==> src/rtl/ad9866_pkg.sv <==
// Shared types and constants for the AD9866 control-port sequencer:
// FSM states, SPI frame width and the power-up register table.
package ad9866_pkg;

  localparam int unsigned SPI_W    = 16;
  localparam int unsigned INIT_MAX = 8;

  typedef enum logic [2:0] {
    StRstHold,
    StRstWait,
    StLoad,
    StShift,
    StGap,
    StIdle
  } state_e;

  // {addr[4:0], data[7:0]}; entry 0 is the rightmost element.
  localparam logic [INIT_MAX-1:0][12:0] INIT_TBL = {
    {5'h0E, 8'h81},  // TX gain
    {5'h09, 8'h20},  // PGA control
    {5'h08, 8'h80},
    {5'h07, 8'h08},
    {5'h04, 8'h36},
    {5'h03, 8'h00},
    {5'h02, 8'h0C},
    {5'h01, 8'h54}   // RX/TX mode
  };

  function automatic logic [SPI_W-1:0] make_frame(input logic       rnw,
                                                  input logic [4:0] addr,
                                                  input logic [7:0] data);
    return {rnw, 2'b00, addr, data};
  endfunction

endpackage

==> src/rtl/ad9866_spi_ctrl_if.sv <==
// Command handshake between the core's control decoder and the AD9866 sequencer.
interface ad9866_spi_ctrl_if;
  logic       cmd_valid;
  logic       cmd_ready;
  logic       cmd_rnw;
  logic [4:0] cmd_addr;
  logic [7:0] cmd_data;
  logic [7:0] rd_data;
  logic       rd_valid;

  modport master (
    output cmd_valid, cmd_rnw, cmd_addr, cmd_data,
    input  cmd_ready, rd_data, rd_valid
  );

  modport slave (
    input  cmd_valid, cmd_rnw, cmd_addr, cmd_data,
    output cmd_ready, rd_data, rd_valid
  );
endinterface

==> src/rtl/ad9866_spi_shift.sv <==
// 16-bit SPI frame engine: drives sen_n/sclk/sdio from a start pulse and
// captures the read-back byte from sdo; done is high in the last SCLK half-period.
module ad9866_spi_shift
  import ad9866_pkg::*;
#(
  parameter int unsigned CLK_DIV = 4
) (
  input  logic             clk,
  input  logic             rst_n,
  input  logic             start,
  input  logic             rnw,
  input  logic [SPI_W-1:0] frame,
  output logic             done,
  output logic [7:0]       rd_data,
  output logic             rd_valid,
  output logic             sen_n,
  output logic             sclk,
  output logic             sdio,
  input  logic             sdo
);

  localparam int unsigned DivW = $clog2(CLK_DIV);

  logic             active_q;
  logic [DivW-1:0]  div_q;
  logic [4:0]       bit_q;
  logic [SPI_W-1:0] sr_q;
  logic [7:0]       rx_q;
  logic             rnw_q;
  logic             div_wrap, rise, fall;

  always_comb begin
    div_wrap = (div_q == DivW'(CLK_DIV - 1));
    rise     = active_q && !sclk && div_wrap;
    fall     = active_q && sclk && div_wrap;
    done     = fall && (bit_q == 5'(SPI_W - 1));
  end

  always_ff @(posedge clk) begin
    if (!rst_n) begin
      active_q <= 1'b0;
      div_q    <= '0;
      bit_q    <= '0;
      sr_q     <= '0;
      rx_q     <= '0;
      rnw_q    <= 1'b0;
      sen_n    <= 1'b1;
      sclk     <= 1'b0;
      sdio     <= 1'b0;
      rd_data  <= '0;
      rd_valid <= 1'b0;
    end else begin
      rd_valid <= 1'b0;
      if (start) begin
        active_q <= 1'b1;
        div_q    <= '0;
        bit_q    <= '0;
        sr_q     <= frame;
        rnw_q    <= rnw;
        sen_n    <= 1'b0;
        sclk     <= 1'b0;
        sdio     <= frame[SPI_W-1];
      end else if (active_q) begin
        div_q <= div_wrap ? '0 : div_q + 1'b1;
        if (div_wrap) sclk <= ~sclk;
        // Only the data-phase rising edges carry the codec's reply.
        if (rise && rnw_q && (bit_q >= 5'd8)) rx_q <= {rx_q[6:0], sdo};
        if (fall) begin
          bit_q <= bit_q + 1'b1;
          sr_q  <= {sr_q[SPI_W-2:0], 1'b0};
          sdio  <= sr_q[SPI_W-2];
        end
        if (done) begin
          active_q <= 1'b0;
          sen_n    <= 1'b1;
          sdio     <= 1'b0;
          if (rnw_q) begin
            rd_data  <= rx_q;
            rd_valid <= 1'b1;
          end
        end
      end
    end
  end

endmodule

==> src/rtl/ad9866_spi_ctrl.sv <==
// AD9866 control-port sequencer: codec reset, power-up table writes, then
// single-register write/read commands from the core over a valid/ready handshake.
module ad9866_spi_ctrl
  import ad9866_pkg::*;
#(
  parameter int unsigned CLK_DIV = 4,
  parameter int unsigned RST_CYC = 64,
  parameter int unsigned INIT_N  = 8
) (
  input  logic               clk,
  input  logic               rst_n,
  ad9866_spi_ctrl_if.slave   cmd,
  output logic               init_done,
  output logic               busy,
  output logic               ad9866_rst_n,
  output logic               ad9866_sen_n,
  output logic               ad9866_sclk,
  output logic               ad9866_sdio,
  input  logic               ad9866_sdo
);

  localparam int unsigned CntMax = (RST_CYC > 2 * CLK_DIV) ? RST_CYC : 2 * CLK_DIV;
  localparam int unsigned CntW   = $clog2(CntMax);
  localparam int unsigned IdxW   = $clog2(INIT_N + 1);
  localparam int unsigned TblW   = $clog2(INIT_MAX);

  state_e           state_q, state_d;
  logic [CntW-1:0]  cnt_q, cnt_d;
  logic [IdxW-1:0]  idx_q, idx_d;
  logic             done_q, done_d;
  logic             rnw_q, rnw_d;
  logic [4:0]       addr_q, addr_d;
  logic [7:0]       data_q, data_d;
  logic             rst_pin_q;
  logic             start, shift_done, ready;
  logic [12:0]      tbl_word;
  logic [SPI_W-1:0] frame;
  logic [7:0]       rd_data;
  logic             rd_valid;

  always_comb begin
    state_d  = state_q;
    cnt_d    = cnt_q;
    idx_d    = idx_q;
    done_d   = done_q;
    rnw_d    = rnw_q;
    addr_d   = addr_q;
    data_d   = data_q;
    start    = 1'b0;
    ready    = 1'b0;
    tbl_word = INIT_TBL[TblW'(idx_q)];
    frame    = done_q ? make_frame(rnw_q, addr_q, data_q)
                      : make_frame(1'b0, tbl_word[12:8], tbl_word[7:0]);
    unique case (state_q)
      StRstHold: begin
        if (cnt_q == CntW'(RST_CYC - 1)) begin
          cnt_d   = '0;
          state_d = StRstWait;
        end else begin
          cnt_d = cnt_q + 1'b1;
        end
      end
      StRstWait: begin
        if (cnt_q == CntW'(RST_CYC - 1)) begin
          cnt_d   = '0;
          idx_d   = '0;
          state_d = StLoad;
        end else begin
          cnt_d = cnt_q + 1'b1;
        end
      end
      StLoad: begin
        start   = 1'b1;
        if (!done_q) idx_d = idx_q + 1'b1;
        state_d = StShift;
      end
      StShift: begin
        if (shift_done) begin
          cnt_d   = '0;
          state_d = StGap;
        end
      end
      StGap: begin
        if (cnt_q == CntW'(2 * CLK_DIV - 1)) begin
          cnt_d = '0;
          if (done_q) begin
            state_d = StIdle;
          end else if (idx_q < IdxW'(INIT_N)) begin
            state_d = StLoad;
          end else begin
            done_d  = 1'b1;
            state_d = StIdle;
          end
        end else begin
          cnt_d = cnt_q + 1'b1;
        end
      end
      StIdle: begin
        ready = 1'b1;
        // Latch now so the core may change addr/data right after acceptance.
        if (cmd.cmd_valid) begin
          rnw_d   = cmd.cmd_rnw;
          addr_d  = cmd.cmd_addr;
          data_d  = cmd.cmd_data;
          state_d = StLoad;
        end
      end
      default: state_d = StRstHold;
    endcase
  end

  always_ff @(posedge clk) begin
    if (!rst_n) begin
      state_q   <= StRstHold;
      cnt_q     <= '0;
      idx_q     <= '0;
      done_q    <= 1'b0;
      rnw_q     <= 1'b0;
      addr_q    <= '0;
      data_q    <= '0;
      rst_pin_q <= 1'b0;
    end else begin
      state_q   <= state_d;
      cnt_q     <= cnt_d;
      idx_q     <= idx_d;
      done_q    <= done_d;
      rnw_q     <= rnw_d;
      addr_q    <= addr_d;
      data_q    <= data_d;
      rst_pin_q <= (state_d != StRstHold);
    end
  end

  ad9866_spi_shift #(
    .CLK_DIV (CLK_DIV)
  ) u_shift (
    .clk      (clk),
    .rst_n    (rst_n),
    .start    (start),
    .rnw      (done_q ? rnw_q : 1'b0),
    .frame    (frame),
    .done     (shift_done),
    .rd_data  (rd_data),
    .rd_valid (rd_valid),
    .sen_n    (ad9866_sen_n),
    .sclk     (ad9866_sclk),
    .sdio     (ad9866_sdio),
    .sdo      (ad9866_sdo)
  );

  assign cmd.cmd_ready = ready;
  assign cmd.rd_data   = rd_data;
  assign cmd.rd_valid  = rd_valid;
  assign init_done     = done_q;
  assign busy          = (state_q != StIdle);
  assign ad9866_rst_n  = rst_pin_q;

endmodule
==> src/flat_wrapper.sv <==
// flat-port wrapper written by rule: the top's interface ports become plain ports
module ad9866_spi_ctrl_flat import ad9866_pkg::*;
#(
  parameter int unsigned CLK_DIV = 4,
  parameter int unsigned RST_CYC = 64,
  parameter int unsigned INIT_N  = 8
)
  (clk, rst_n, init_done, busy, ad9866_rst_n, ad9866_sen_n, ad9866_sclk, ad9866_sdio, ad9866_sdo, cmd_cmd_valid, cmd_cmd_rnw, cmd_cmd_addr, cmd_cmd_data, cmd_cmd_ready, cmd_rd_data, cmd_rd_valid);
  ad9866_spi_ctrl_if cmd_i ();
  input  logic clk;
  input  logic rst_n;
  output logic init_done;
  output logic busy;
  output logic ad9866_rst_n;
  output logic ad9866_sen_n;
  output logic ad9866_sclk;
  output logic ad9866_sdio;
  input  logic ad9866_sdo;
  input wire logic [$bits(cmd_i.cmd_valid)-1:0] cmd_cmd_valid;
  input wire logic [$bits(cmd_i.cmd_rnw)-1:0] cmd_cmd_rnw;
  input wire logic [$bits(cmd_i.cmd_addr)-1:0] cmd_cmd_addr;
  input wire logic [$bits(cmd_i.cmd_data)-1:0] cmd_cmd_data;
  output wire logic [$bits(cmd_i.cmd_ready)-1:0] cmd_cmd_ready;
  output wire logic [$bits(cmd_i.rd_data)-1:0] cmd_rd_data;
  output wire logic [$bits(cmd_i.rd_valid)-1:0] cmd_rd_valid;
  assign cmd_i.cmd_valid = cmd_cmd_valid;
  assign cmd_i.cmd_rnw = cmd_cmd_rnw;
  assign cmd_i.cmd_addr = cmd_cmd_addr;
  assign cmd_i.cmd_data = cmd_cmd_data;
  assign cmd_cmd_ready = cmd_i.cmd_ready;
  assign cmd_rd_data = cmd_i.rd_data;
  assign cmd_rd_valid = cmd_i.rd_valid;
  ad9866_spi_ctrl #(.CLK_DIV(CLK_DIV), .RST_CYC(RST_CYC), .INIT_N(INIT_N)) u_core (.clk(clk), .rst_n(rst_n), .cmd(cmd_i), .init_done(init_done), .busy(busy), .ad9866_rst_n(ad9866_rst_n), .ad9866_sen_n(ad9866_sen_n), .ad9866_sclk(ad9866_sclk), .ad9866_sdio(ad9866_sdio), .ad9866_sdo(ad9866_sdo));
endmodule
==> config.mk <==
export PLATFORM = ihp-sg13g2
export DESIGN_NAME = ad9866_spi_ctrl_flat
export DESIGN_NICKNAME = d
export VERILOG_FILES = /design/src/rtl/ad9866_pkg.sv /design/src/rtl/ad9866_spi_ctrl_if.sv /design/src/rtl/ad9866_spi_shift.sv /design/src/rtl/ad9866_spi_ctrl.sv /design/src/flat_wrapper.sv
export SDC_FILE = /design/constraint.sdc
export NUM_CORES = 1
export LEC_CHECK = 0
export ABC_AREA = 1
export BUFFER_PORTS_ARGS = -buffer_cell sg13g2_buf_2
export CORE_UTILIZATION = 46
export DETAILED_ROUTE_END_ITERATION = 10
export PLACE_DENSITY_LB_ADDON = 0.1
export SLEW_MARGIN = 30
export SYNTH_ARGS = -nofsm -noshare
export SYNTH_HDL_FRONTEND = slang
export SYNTH_SLANG_ARGS = --single-unit
==> constraint.sdc <==
create_clock -name clk -period 1.4 [get_ports clk]
set_input_delay 0.14 -clock clk [delete_from_list [all_inputs] [get_ports clk]]
set_output_delay 0.14 -clock clk [all_outputs]
set_load 0.01 [all_outputs]
-- Word level (Yosys, flattened, before mapping)
Memory sizes are Yosys's and may differ from the RTL's. A register that Yosys moved wholly into a read port is not among the register bits.
Cells that the tools add are included.
Widths: inputs -> output; s select.
- flip-flop bits (word level): 73
- memory bits (read-only): 104
- input bits: 18
- logic and storage cells: 114
- memories: 1
- $add $sub $neg: 4
- magnitude comparators: 3
- equal/unequal tests: 13
- muxes and demuxes: 39
- bitwise operators: 5
- reductions and logical operators: 30
- memories (memory ; words ; width ; read ports ; clocked after memory_dff ; write ports ; RTL line ; source):
    (no name shown) ; 8 ; 13 ; 1 ; 1 ; 0 ; ad9866_spi_ctrl.sv:51 ; tbl_word = INIT_TBL[TblW'(idx_q)];
- operators by type and width (cell ; number):
    $mux 15 ; 3
    $mux 3 ; 9
    $mux 6 ; 3
    $pmux 3 s6 ; 1
    $pmux 6 s3 ; 1
    $mux 1 ; 16
    $mux 16 ; 1
    $reduce_and 2->1 ; 8
    $mux 13 ; 1
    $reduce_bool 3->1 ; 3
    $mux 4 ; 2
    $pmux 4 s2 ; 1
    $reduce_bool 2->1 ; 4
    $logic_and 1x1->1 ; 7
    $add 6x1->6 const B ; 1
    $eq 3x2->1 const B ; 2
    $eq 3x3->1 const B ; 2
    $eq 6x3->1 const B ; 1
    $eq 6x6->1 const B ; 1
    $reduce_and 3->1 ; 2
    $add 5x1->5 const B ; 1
    $eq 5x4->1 const B ; 1
    $ge 5x4->1 const B ; 1
    $not 1->1 ; 5
    15 further kinds ; 17

-- Longest topological paths before layout
Gate-level depths: netlist of the first run.
- word-level depth: 6
- mapped depth: 14
- depth with buffers taken out: 14

-- By module
From an unflattened synthesis of the first run, not the netlist that was laid out.
- cells, all modules: 483
- area, all modules: 7627.6 µm²
- by module, submodules not included (module ; times used ; cells each ; area each (µm²) ; seq. area each (µm²)):
    ad9866_spi_shift ; 1 ; 225 ; 3886.4 ; 2155.5
    ad9866_spi_ctrl ; 1 ; 258 ; 3741.2 ; 2008.5

-- Worst setup path after synthesis of the first run
No wires, ideal clock.
- kind: register -> register
- start point: reg u_core.u_shift.active_q
- end point: reg u_core.cnt_q[5]
- data arrival time: 1.136 ns
- path slack: 0.138 ns
- cell stages (with the launch flop): 15
- buffers on the path: 0
- clock period less this slack: 1.262 ns
- cell sequence: dfrbpq_1 > nand2_2 > inv_4 > nand2_2 > nor2b_2 > inv_4 > nor2_2 > nand2_2 > nor2_2 > inv_4 > nand2_2 > nand2_2 > nor2_1 > nor2_1 > nor3_2
- cells in the longest elaborated chain, start to end: 5
- RTL lines (what ; RTL line ; source):
    start: declaration ; ad9866_spi_shift.sv:24 ; logic active_q;
    start signal: assignment ; ad9866_spi_shift.sv:41 ; active_q <= 1'b0;
    start signal: assignment ; ad9866_spi_shift.sv:55 ; active_q <= 1'b1;
    start signal: assignment ; ad9866_spi_shift.sv:74 ; active_q <= 1'b0;
    $logic_and 1x1->1 (2 in a row) ; ad9866_spi_shift.sv:35 ; fall = active_q && sclk && div_wrap;
    $logic_and 1x1->1 ; ad9866_spi_shift.sv:36 ; done = fall && (bit_q == 5'(SPI_W - 1));
    $ne 2x1->1 (no line) ; n/a ;
    $reduce_and 2->1 (no line) ; n/a ;
    end signal: assignment ; ad9866_spi_ctrl.sv:124 ; cnt_q <= cnt_d;
    end: declaration ; ad9866_spi_ctrl.sv:28 ; logic [CntW-1:0] cnt_q, cnt_d;
No other way between the ends.
A chain may end at the register's enable or synchronous reset.

-- Worst setup path in the final report of the first run
- start point: reg u_core.u_shift.active_q
- end point: reg u_core.cnt_q[1]
The elaborated chain is that of the path after synthesis.

==> reports/metrics.yaml, run 1 <==
hold_depth: 3
regToRegEndpoint: "u_core.cnt_q[1]$_SDFFE_PN0P_"
placedInstanceArea_um2: 8226
max_freq_mhz: 738.7
tritoncts: "built"
layout_min_cycle_time_ns: 1.354
drc: 0
syn_area_um2: 7096
power.density_nw_per_um2: 542.6
coreArea_um2: 14980
drv_cap: 0
cts.path.max_buffers: 2
post-place-cells: 576
chipHeight_um: 159.2
tightestPinTransition_ns: 0.2419
outcome: "finished, violations left"
drv_fanout: 1
io_pins: 34
drive_above_1_share_pct: 17.52
grt_overflow: 0
setup_violations: 0
post-dp-hpwl_um: 8835
cp_max_fo: 5
via_count: 3265
final_common_cell: "tiehi"
r2r-start: "u_core.u_shift.active_q$_SDFF_PN0_"
grt_use_total_pct: 6.408
endpoint_kind: "flop"
rows: 32
cts_root_buffer: "buf_4"
areaGrowthSynthToFinish_pct: 27.26
power_mw: 4.900
worstHoldPathType: "in -> reg"
period_share_pct: 96.69
preCtsSetupSlack_ns: -0.01720
stdcell_area_um2: 9030
r2r_cells: 15
synth_seq_area_share_pct: 58.68
drtPass1Iterations: 4
layout_common_cells: "tiehi (85), dfrbpq_1 (81), inv_1 (64)"
regToRegSetupSlack_ns: 0.05
grt_pass1_wl_um: 18900
die_w_um: 159.2
drtIter0Drc: 158
whs_endpoint: "u_core.addr_q[4]$_SDFFE_PN0P_"
hold_viol: 0
ys.flop_type: "dfrbpq_1"
wl_per_cell_um: 19.12
grt_pass1_vias: 3211
worst_ep_arrival_time_ns: 1.56
synth_cell_types: 26
clk_latency_ns: 0.33
setup_ws_ns: 0.04634
worstSetupStartpointType: "flop"
gp_congestion: 0.4677
antenna_found_initial: 0
max-slew-margin-rel_pct: 90.35
taps: 0
final_max_slew_viol_count: 0
critPathKind: "reg -> reg"
peakVddDrop_uv: 8600
h-tree-depth: 4
die_area_um2: 25340
port_buffers: 33
violations: "max-fanout violations"
via_per_inst: 5.199
routed_wl_um: 12010
clk_pin_slew_ns: 0.04
cts_made_buffers: 17
antennaDiodeCount: 0
ant_nets: 0
rsz0062_at_grt: "yes"
fin_cells: 628
cp.required_ns: 1.61
postSynthCellCount: 432
yosysWarnings: 1
start_util_pct: 47.37
cts_sinks: 85
final_nets: 637
worstHoldStart: "cmd_cmd_addr[4]"
p_leak_nw: 410.3
synth.avg_cell_area_um2: 16.43
finClkSkew_ns: 0.006322
grt_max_degree: 17
ys_seq_elements: 85
routing by layer:
layer / global-route usage (%) / wire length, um
Metal2: 16.20 / 6892
Metal3: 10.14 / 4928
Metal4: 0 / 168
Metal5: 0 / 18
Yosys cell counts (2+ instances only):
library cell | count | area share, %
nor3_2 | 4 | 0.92
nand2_1 | 38 | 3.9
inv_4 | 4 | 0.61
nand2_2 | 9 | 1.4
nor2_1 | 43 | 4.4
nor2b_2 | 3 | 0.54
nor2_2 | 4 | 0.61
nor3_1 | 17 | 2.2
a221oi_1 | 11 | 2.3
nand3_1 | 12 | 1.5
a21oi_1 | 62 | 7.9
o21ai_1 | 48 | 6.1
buf_1 | 17 | 1.7
nand2b_1 | 2 | 0.26
nand4_1 | 2 | 0.31
inv_1 | 56 | 4.3
nor2b_1 | 3 | 0.38
a22oi_1 | 4 | 0.61
dfrbpq_1 | 85 | 59
xnor2_1 | 2 | 0.41
power breakdown:
part / switching (mW) / total [mW] / internal, mW
registers: 0.00226 / 3.27 / 3.27
logic: 0.0679 / 0.104 / 0.0357
clock network: 0.641 / 1.53 / 0.885
worst max-delay path: stages, from the launching register on:
cell      delay, ns
dfrbpq_2       0.19
nand2_2        0.06
inv_4          0.03
nand2_2        0.06
nor2b_2        0.08
inv_4          0.04
nor2_2         0.09
nand2_2        0.08
nor2_2         0.12
inv_4          0.05
nand2_2        0.05
nand2_2        0.11
buf_8          0.11
nor2b_2        0.06
nor2_2         0.04
nor3_2         0.06
cell type report:
type | instances | area [um2]
Sequential cell | 85 | 4171
Clock inverter | 11 | 59.88
Fill cell | 819 | 5949
Tie cell | 85 | 616.9
Clock buffer | 17 | 391.9
Multi-Input combinational cell | 267 | 2506
Timing Repair Buffer | 103 | 930.8
Inverter | 60 | 353.8
timing repair:
item | in CTS | in global routing
hold buffers | 1 | 5
gates resized for setup | 0 | 31
setup endpoints to repair | 5 | 48
setup buffers | 4 | 14
pin swaps | 1 | 8
hold endpoints to repair | 1 | 5
flip-flops by register name, indices dropped and copies added, names as in the netlist, 2 cells and up:
name / flops
u_core.u_shift.bit_q: 5
u_core.state_q: 3
u_core.idx_q: 4
u_core.addr_q: 5
u_core.data_q: 8
u_core.u_shift.rx_q: 8
u_core.u_shift.rd_data: 8
u_core.tbl_word: 12
u_core.u_shift.div_q: 2
u_core.cnt_q: 6
u_core.u_shift.sr_q: 15
logic make-up after synthesis:
group	Yosys count	share of synthesized area [%]
AOI/OAI and AO/OA	126	17.10
xor gates and xnor gates	2	0.4091
DFF	85	58.68
and+or+nand+nor	139	16.72
buffers and inverters	79	6.980
other	1	0.1023
how the worst max path moves through the flow:
stage	start	end	slack, ns
6_report	u_core.u_shift.active_q$_SDFF_PN0_	u_core.cnt_q[1]$_SDFFE_PN0P_	0.05
5_1_grt	u_core.u_shift.active_q$_SDFF_PN0_	u_core.u_shift.rd_data[1]$_SDFFE_PN0P_	-0.06
4_1_cts	u_core.u_shift.div_q[0]$_SDFFE_PP0P_	u_core.cnt_q[1]$_SDFFE_PN0P_	0.009
3_5_place_dp	u_core.state_q[2]$_SDFF_PN0_	u_core.tbl_word[9]$_DFF_P_	-0.02
3_3_place_gp	u_core.u_shift.div_q[0]$_SDFFE_PP0P_	u_core.cnt_q[1]$_SDFFE_PN0P_	0.04
2_1_floorplan	u_core.u_shift.active_q$_SDFF_PN0_	u_core.cnt_q[5]$_SDFFE_PN0P_	0.14
per-stage QoR:
stage | hold slack [ns] | util [%] | setup TNS (ns)
3_3_place_gp | 0.2741 | 54.92 | 0
5_1_grt | 0.001276 | 60.28 | -0.3616
6_report | 0.02639 | 60.28 | 0
2_1_floorplan | 0.2661 | - | 0
4_1_cts | 0.002122 | 58.24 | 0
3_5_place_dp | 0.2770 | 54.92 | -0.03571
Power figures use the tool's default switching activity.
==> run 2, diff against run 1 <==
--- a/config.mk
+++ b/config.mk
@@ -7,7 +7,7 @@
 export LEC_CHECK = 0
 export ABC_AREA = 1
 export BUFFER_PORTS_ARGS = -buffer_cell sg13g2_buf_2
-export CORE_UTILIZATION = 46
+export CORE_UTILIZATION = 55
 export DETAILED_ROUTE_END_ITERATION = 10
 export PLACE_DENSITY_LB_ADDON = 0.1
 export SLEW_MARGIN = 30
==> run 2 against run 1 <==
Net effect:
- the flow still finishes with violations (max-fanout violations)
- setup slack worse by 0.018 ns
- sequential share of layout area is 0.47 points higher
- register-to-register slack worse by 0.02 ns
- sequential power hardly changed
- clock skew is 0.0010 ns lower
- global-route usage is 1.0 points higher
- clock-buffer cell count stayed put
- first-iteration DRC count is 49% higher
==> reports/metrics.yaml, run 2 (synthesized netlist as in run 1, its figures left out) <==
clk_pin_slew_ns: 0.04  # about the same
via_count: 3355  # +2.8%
drc: 0  # unchanged
max_freq_mhz: 729.0  # -1.3%
drtIter0Drc: 236  # +49%
fillCellCount: 567  # -31%
final_max_slew_viol_count: 0  # unchanged
ant_nets: 0  # unchanged
power_mw: 4.869  # -0.63%
cts_root_buffer: "buf_4"
chipHeight_um: 148.6  # -6.7%
wl_per_cell_um: 18.91  # -1.1%
worstHoldPathType: "in -> reg"
gp_congestion: 0.4449  # -4.9%
taps: 0  # unchanged
coreArea_um2: 12420  # -17%
drive_above_1_share_pct: 15.58  # -1.9 points
io_pins: 34  # unchanged
setup_violations: 0  # unchanged
top_register: "u_core.u_shift.sr_q"
setup_ws_ns: 0.02817  # -0.01817 ns
antenna_found_initial: 0  # unchanged
peakVddDrop_uv: 4800  # -44%
via_per_inst: 5.334  # +2.6%
drtPass1Iterations: 4  # unchanged
combPwrFrac_pct: 2.0  # about the same
port_buffers: 33  # unchanged
clockPowerShare_pct: 30.8  # -0.3 points
r2r-start: "u_core.u_shift.active_q$_SDFF_PN0_"
final_nets: 638  # +0.16%
finClkSkew_ns: 0.005273  # -0.001048 ns
grt_max_degree: 17  # unchanged
clk_latency_ns: 0.33  # about the same
die_area_um2: 22080  # -13%
worst_ep_arrival_time_ns: 1.58  # +0.02 ns
regToRegSetupSlack_ns: 0.03  # -0.02 ns
antennaDiodeCount: 0  # unchanged
post-dp-hpwl_um: 8854  # +0.22%
setup_tns_ns: 0  # unchanged
largest_register_ffs: 15  # unchanged
cp.required_ns: 1.61  # about the same
regToRegEndpoint: "u_core.cnt_q[1]$_SDFFE_PN0P_"
tightestPinTransition_ns: 0.1914  # -0.05057 ns
rows: 29  # -9.4%
die_w_um: 148.6  # -6.7%
grt_use_total_pct: 7.417  # +1.0 points
period_share_pct: 97.99  # +1.3 points
areaGrowthSynthToFinish_pct: 25.88
cp_max_fo: 6  # +1
p_switching_uw: 685.9  # -3.5%
worstHoldStart: "cmd_cmd_rnw"
hold_viol: 0  # unchanged
grt_pass1_vias: 3207  # -0.12%
final_common_cell: "tiehi"
layout_common_cells: "tiehi (85), dfrbpq_1 (83), inv_1 (66)"
layout_min_cycle_time_ns: 1.372  # +0.01817 ns
switching_share_pct: 14.09  # -0.42 points
start_util_pct: 57.14  # +9.8 points
r2r_cells: 15  # unchanged
seqPwrFrac_pct: 67.2  # +0.5 points
whs_endpoint: "u_core.rnw_q$_SDFFE_PN0P_"
h-tree-depth: 4  # unchanged
max-slew-margin-rel_pct: 92.37  # +2.0 points
preCtsSetupSlack_ns: 0.05649  # +0.07369 ns
worstSetupStartpointType: "flop"
hold_depth: 3  # unchanged
routed_wl_um: 11890  # -0.95%
drv_cap: 0  # unchanged
post-place-cells: 573  # -0.52%
grt_overflow: 0  # unchanged
internal-power_mw: 4.182  # -0.14%
violations: "max-fanout violations"
cts_made_buffers: 17  # unchanged
drv_fanout: 1  # unchanged
tritoncts: "built"
fin_cells: 629  # +0.16%
grt_pass1_wl_um: 18730  # -0.88%
endpoint_kind: "flop"
critPathKind: "reg -> reg"
p_leak_nw: 265.4  # -35%
cts_sinks: 85  # unchanged
cts.path.max_buffers: 2  # unchanged
rsz0062_at_grt: "yes"
outcome: "finished, violations left"
power.density_nw_per_um2: 545.1  # +0.46%
==> run 2: per-layer routing <==
metal	GRT usage (%)	part of all wire (%)	wire length (um)	vias to the layer above
Metal3	10.98	41	4825	104
Metal5	0	0	0	-
Metal2	19.51	56	6605	1447
Metal1	-	-	-	1804
Metal4	0.1668	3.9	462	0
==> run 2: timing repair <==
item | CTS | global route
hold buffers | 1 | 0
setup buffers | 0 | 27
resized for setup | 0 | 19
hold endpoints to repair | 1 | 0
endpoints found under the setup margin | 0 | 50
==> run 2: worst max-delay path, cell delays in order (launching register included) <==
cell      delay (ns)
dfrbpq_2        0.20
nand2_2         0.06
inv_4           0.03
nand2_2         0.06
nor2b_2         0.09
inv_4           0.04
nor2_2          0.08
nand2_2         0.08
nor2_2          0.13
inv_4           0.05
nand2_2         0.04
nand2_2         0.10
buf_8           0.11
nor2b_2         0.07
nor2_2          0.04
nor3_2          0.06
==> run 2: worst max path at each step <==
stage | startpoint | endpoint
after floorplan | u_core.u_shift.active_q$_SDFF_PN0_ | u_core.cnt_q[5]$_SDFFE_PN0P_
after global placement | u_core.state_q[1]$_SDFF_PN0_ | u_core.addr_q[3]$_SDFFE_PN0P_
after detailed placement | u_core.u_shift.active_q$_SDFF_PN0_ | u_core.cnt_q[5]$_SDFFE_PN0P_
after CTS | u_core.u_shift.active_q$_SDFF_PN0_ | u_core.cnt_q[5]$_SDFFE_PN0P_
after global routing | u_core.u_shift.active_q$_SDFF_PN0_ | u_core.cnt_q[3]$_SDFFE_PN0P_
final | u_core.u_shift.active_q$_SDFF_PN0_ | u_core.cnt_q[1]$_SDFFE_PN0P_
==> run 2: power groups by stage <==
stage / clock network (mW) / logic [mW] / registers, mW
CTS: 1.53 / 0.0893 / 3.27
detailed placement: 0 / 0.0874 / 3.31
finish: 1.50 / 0.0974 / 3.27
global route: 1.64 / 0.111 / 3.27
global placement: 0 / 0.0863 / 3.30
floorplan: 0 / 0.0568 / 3.30
==> run 2: through the flow <==
stage / util, % / hold slack (ns) / area, um2
2_1_floorplan: - / 0.2661 / 7706
3_3_place_gp: 65.91 / 0.2737 / 8185
3_5_place_dp: 65.91 / 0.2800 / 8185
4_1_cts: 69.68 / 0.003385 / 8653
5_1_grt: 71.93 / 0.001457 / 8932
6_report: 71.93 / 0.01398 / 8932
==> run 2: area by class of cell <==
| cell class | count | area (um2) | share of cell area [%] |
|---|---|---|---|
| flip-flops and latches | 85 | 4168 | 46.66 |
| multi-input cells | 267 | 2488 | 27.85 |
| repair buffers | 104 | 858.2 | 9.608 |
| tie cells | 85 | 616.9 | 6.906 |
| clock buffers | 17 | 391.9 | 4.388 |
| inverters | 60 | 350.2 | 3.920 |
| clock inverters | 11 | 59.88 | 0.6703 |
==> run 3, diff against run 2 <==
==> constraint.sdc (replaced) <==
create_clock -name clk -period 1.5 [get_ports clk]
set_input_delay 0.15 -clock clk [delete_from_list [all_inputs] [get_ports clk]]
set_output_delay 0.15 -clock clk [all_outputs]
set_load 0.01 [all_outputs]
==> run 3 against run 2 <==
Net effect:
- the flow still finishes with violations (max-fanout violations)
- critical path depth stayed put
- worst hold slack better by 0.0089 ns
- combinational power is 11% lower
- via count is 5.5% lower
- sequential power is 6.7% lower
- first-iteration DRC count is 22% lower
- total power is 6.9% lower
- global-route usage hardly changed
- sequential cell count stayed put
- setup slack better by 0.10 ns
- non-clock buffer count is 30 lower
- clock power is 7% lower
- critical endpoint is now u_core.cnt_q[2]$_SDFFE_PN0P_
- largest power group unchanged
==> reports/metrics.yaml, run 3 (synthesized netlist as in run 1, its figures left out) <==
peakVddDrop_uv: 8450  # +76%
final_common_cell: "tiehi"
antenna_found_initial: 0  # unchanged
start_util_pct: 57.14  # unchanged
outcome: "finished, violations left"
grt_pass1_vias: 3195  # -0.37%
h-tree-depth: 4  # unchanged
fillCellCount: 572  # +0.88%
rows: 29  # unchanged
clk_latency_ns: 0.33  # about the same
areaGrowthSynthToFinish_pct: 21.84
p_leak_nw: 283.7  # +6.9%
die_area_um2: 22080  # unchanged
drive_above_1_share_pct: 13.69  # -1.9 points
placedInstanceArea_um2: 8134  # -0.62%
port_buffers: 33  # unchanged
tritoncts: "built"
drv_cap: 0  # unchanged
drc: 0  # unchanged
post-dp-hpwl_um: 8712  # -1.6%
seqPwrFrac_pct: 67.4  # +0.2 points
cts_made_buffers: 17  # unchanged
grt_max_degree: 17  # unchanged
period_share_pct: 91.21  # -6.8 points
cts.path.max_buffers: 2  # unchanged
wl_per_cell_um: 18.75  # -0.85%
coreArea_um2: 12420  # unchanged
die_w_um: 148.6  # unchanged
via_per_inst: 5.292  # -0.78%
hold_depth: 3  # unchanged
setup_violations: 0  # unchanged
rsz0062_at_grt: "no"
p_switching_uw: 629.1  # -8.3%
multiInputGateArea_um2: 2429  # -2.3%
finClkSkew_ns: 0.004135  # -0.001138 ns
seqCellArea_um2: 4166  # about the same
cp.required_ns: 1.71  # +0.10 ns
layout_min_cycle_time_ns: 1.368  # -0.003741 ns
setup_tns_ns: 0  # unchanged
worstHoldStart: "cmd_cmd_addr[1]"
max-slew-margin-rel_pct: 89.45  # -2.9 points
worstSetupStartpointType: "flop"
clockPowerShare_pct: 30.7  # about the same
final_util_pct: 69.62  # -2.3 points
tightestPinTransition_ns: 0.2646  # +0.07327 ns
internal-power_mw: 3.902  # -6.7%
hold_viol: 0  # unchanged
violations: "max-fanout violations"
chipHeight_um: 148.6  # unchanged
cts_sinks: 85  # unchanged
worstHoldPathType: "in -> reg"
whs_endpoint: "u_core.addr_q[1]$_SDFFE_PN0P_"
drtIter0Drc: 183  # -22%
worst_ep_arrival_time_ns: 1.58  # about the same
grt_use_total_pct: 7.422  # about the same
grt_overflow: 0  # unchanged
regToRegEndpoint: "u_core.cnt_q[2]$_SDFFE_PN0P_"
grt_pass1_wl_um: 18760  # +0.12%
stdcell_area_um2: 8646  # -3.2%
endpoint_kind: "flop"
ant_nets: 0  # unchanged
cp_max_fo: 5  # -1
cts_root_buffer: "buf_4"
power.density_nw_per_um2: 524.1  # -3.8%
critPathKind: "reg -> reg"
layout_common_cells: "tiehi (85), dfrbpq_1 (84), inv_1 (65)"
top_register: "u_core.u_shift.sr_q"
clk_pin_slew_ns: 0.04  # about the same
drv_fanout: 1  # unchanged
gp_congestion: 0.4449  # unchanged
max_freq_mhz: 730.9  # +0.27%
taps: 0  # unchanged
final_nets: 608  # -4.7%
r2r_cells: 15  # unchanged
routed_wl_um: 11230  # -5.6%
drtPass1Iterations: 5  # +1
largest_register_ffs: 15  # unchanged
regToRegSetupSlack_ns: 0.13  # +0.10 ns
switching_share_pct: 13.88  # -0.20 points
io_pins: 34  # unchanged
crit_path_start: "u_core.u_shift.active_q$_SDFF_PN0_"
combPwrFrac_pct: 1.9  # about the same
antennaDiodeCount: 0  # unchanged
via_count: 3170  # -5.5%
final_max_slew_viol_count: 0  # unchanged
r2r-start: "u_core.u_shift.active_q$_SDFF_PN0_"
run 3: changes by cell type in the layout (fill, tap and decap cells not counted), sizes merged:
cell	previous run	this run
buf	120	90
run 3: area by class of cell:
class,instances,area share [%]
inverters,60,4.071
multi-input cells,267,28.10
repair buffers,74,7.282
clock inverters,11,0.6925
clock buffers,17,4.533
tie cells,85,7.135
flip-flops and latches,85,48.18
run 3: worst max path at each step:
stage | end | slack, ns | depth (start not counted)
2_1_floorplan | u_core.cnt_q[5]$_SDFFE_PN0P_ | 0.24 | 14
3_3_place_gp | u_core.cnt_q[5]$_SDFFE_PN0P_ | 0.13 | 14
3_5_place_dp | u_core.cnt_q[4]$_SDFFE_PN0P_ | 0.07 | 14
4_1_cts | u_core.cnt_q[4]$_SDFFE_PN0P_ | 0.06 | 14
5_1_grt | u_core.cnt_q[5]$_SDFFE_PN0P_ | 0.004 | 15
6_report | u_core.cnt_q[2]$_SDFFE_PN0P_ | 0.13 | 15
run 3: what timing repair did:
action / in CTS / in global routing
setup buffers: 0 / 3
endpoints found under the setup margin: 0 / 12
hold buffers: 0 / 1
endpoints found under the hold margin: 0 / 1
resized for setup: 0 / 5
run 3: through the flow:
step | power (mW) | hold slack, ns | instances | worst slack, ns
after floorplan | 3.137 | 0.2661 | 516 | 0.2379
after global placement | 3.165 | 0.2742 | 567 | 0.1256
after detailed placement | 3.166 | 0.2799 | 567 | 0.06762
after CTS | 4.555 | 0.009791 | 595 | 0.05832
after global routing | 4.673 | 0.009856 | 599 | 0.003774
final | 4.531 | 0.02283 | 599 | 0.1319
run 3: power groups by stage:
stage | registers [mW] | logic, mW | clock network, mW
floorplan | 3.08 | 0.0530 | 0
global placement | 3.08 | 0.0802 | 0
detailed placement | 3.08 | 0.0808 | 0
CTS | 3.05 | 0.0815 | 1.42
global route | 3.05 | 0.0996 | 1.52
finish | 3.05 | 0.0864 | 1.39
run 3: worst max-delay path, cell delays in order (launching register included):
cell and delay, ns:
dfrbpq_2 0.20, nand2_2 0.06, inv_4 0.03, nand2_2 0.06, nor2b_2 0.08, inv_4 0.05
nor2_2 0.08, nand2_2 0.08, nor2_2 0.13, inv_4 0.05, nand2_2 0.05, nand2_2 0.11
buf_1 0.10, nor2_1 0.06, nor2_1 0.05, nor3_2 0.06
run 3: layer usage:
metal   routed length [um]  track usage (%)  vias up
Metal1                   -                -     1747
Metal2                6293            19.82     1347
Metal3                4568            10.89       76
Metal4                 368                0        0
Metal5                   0                0        -
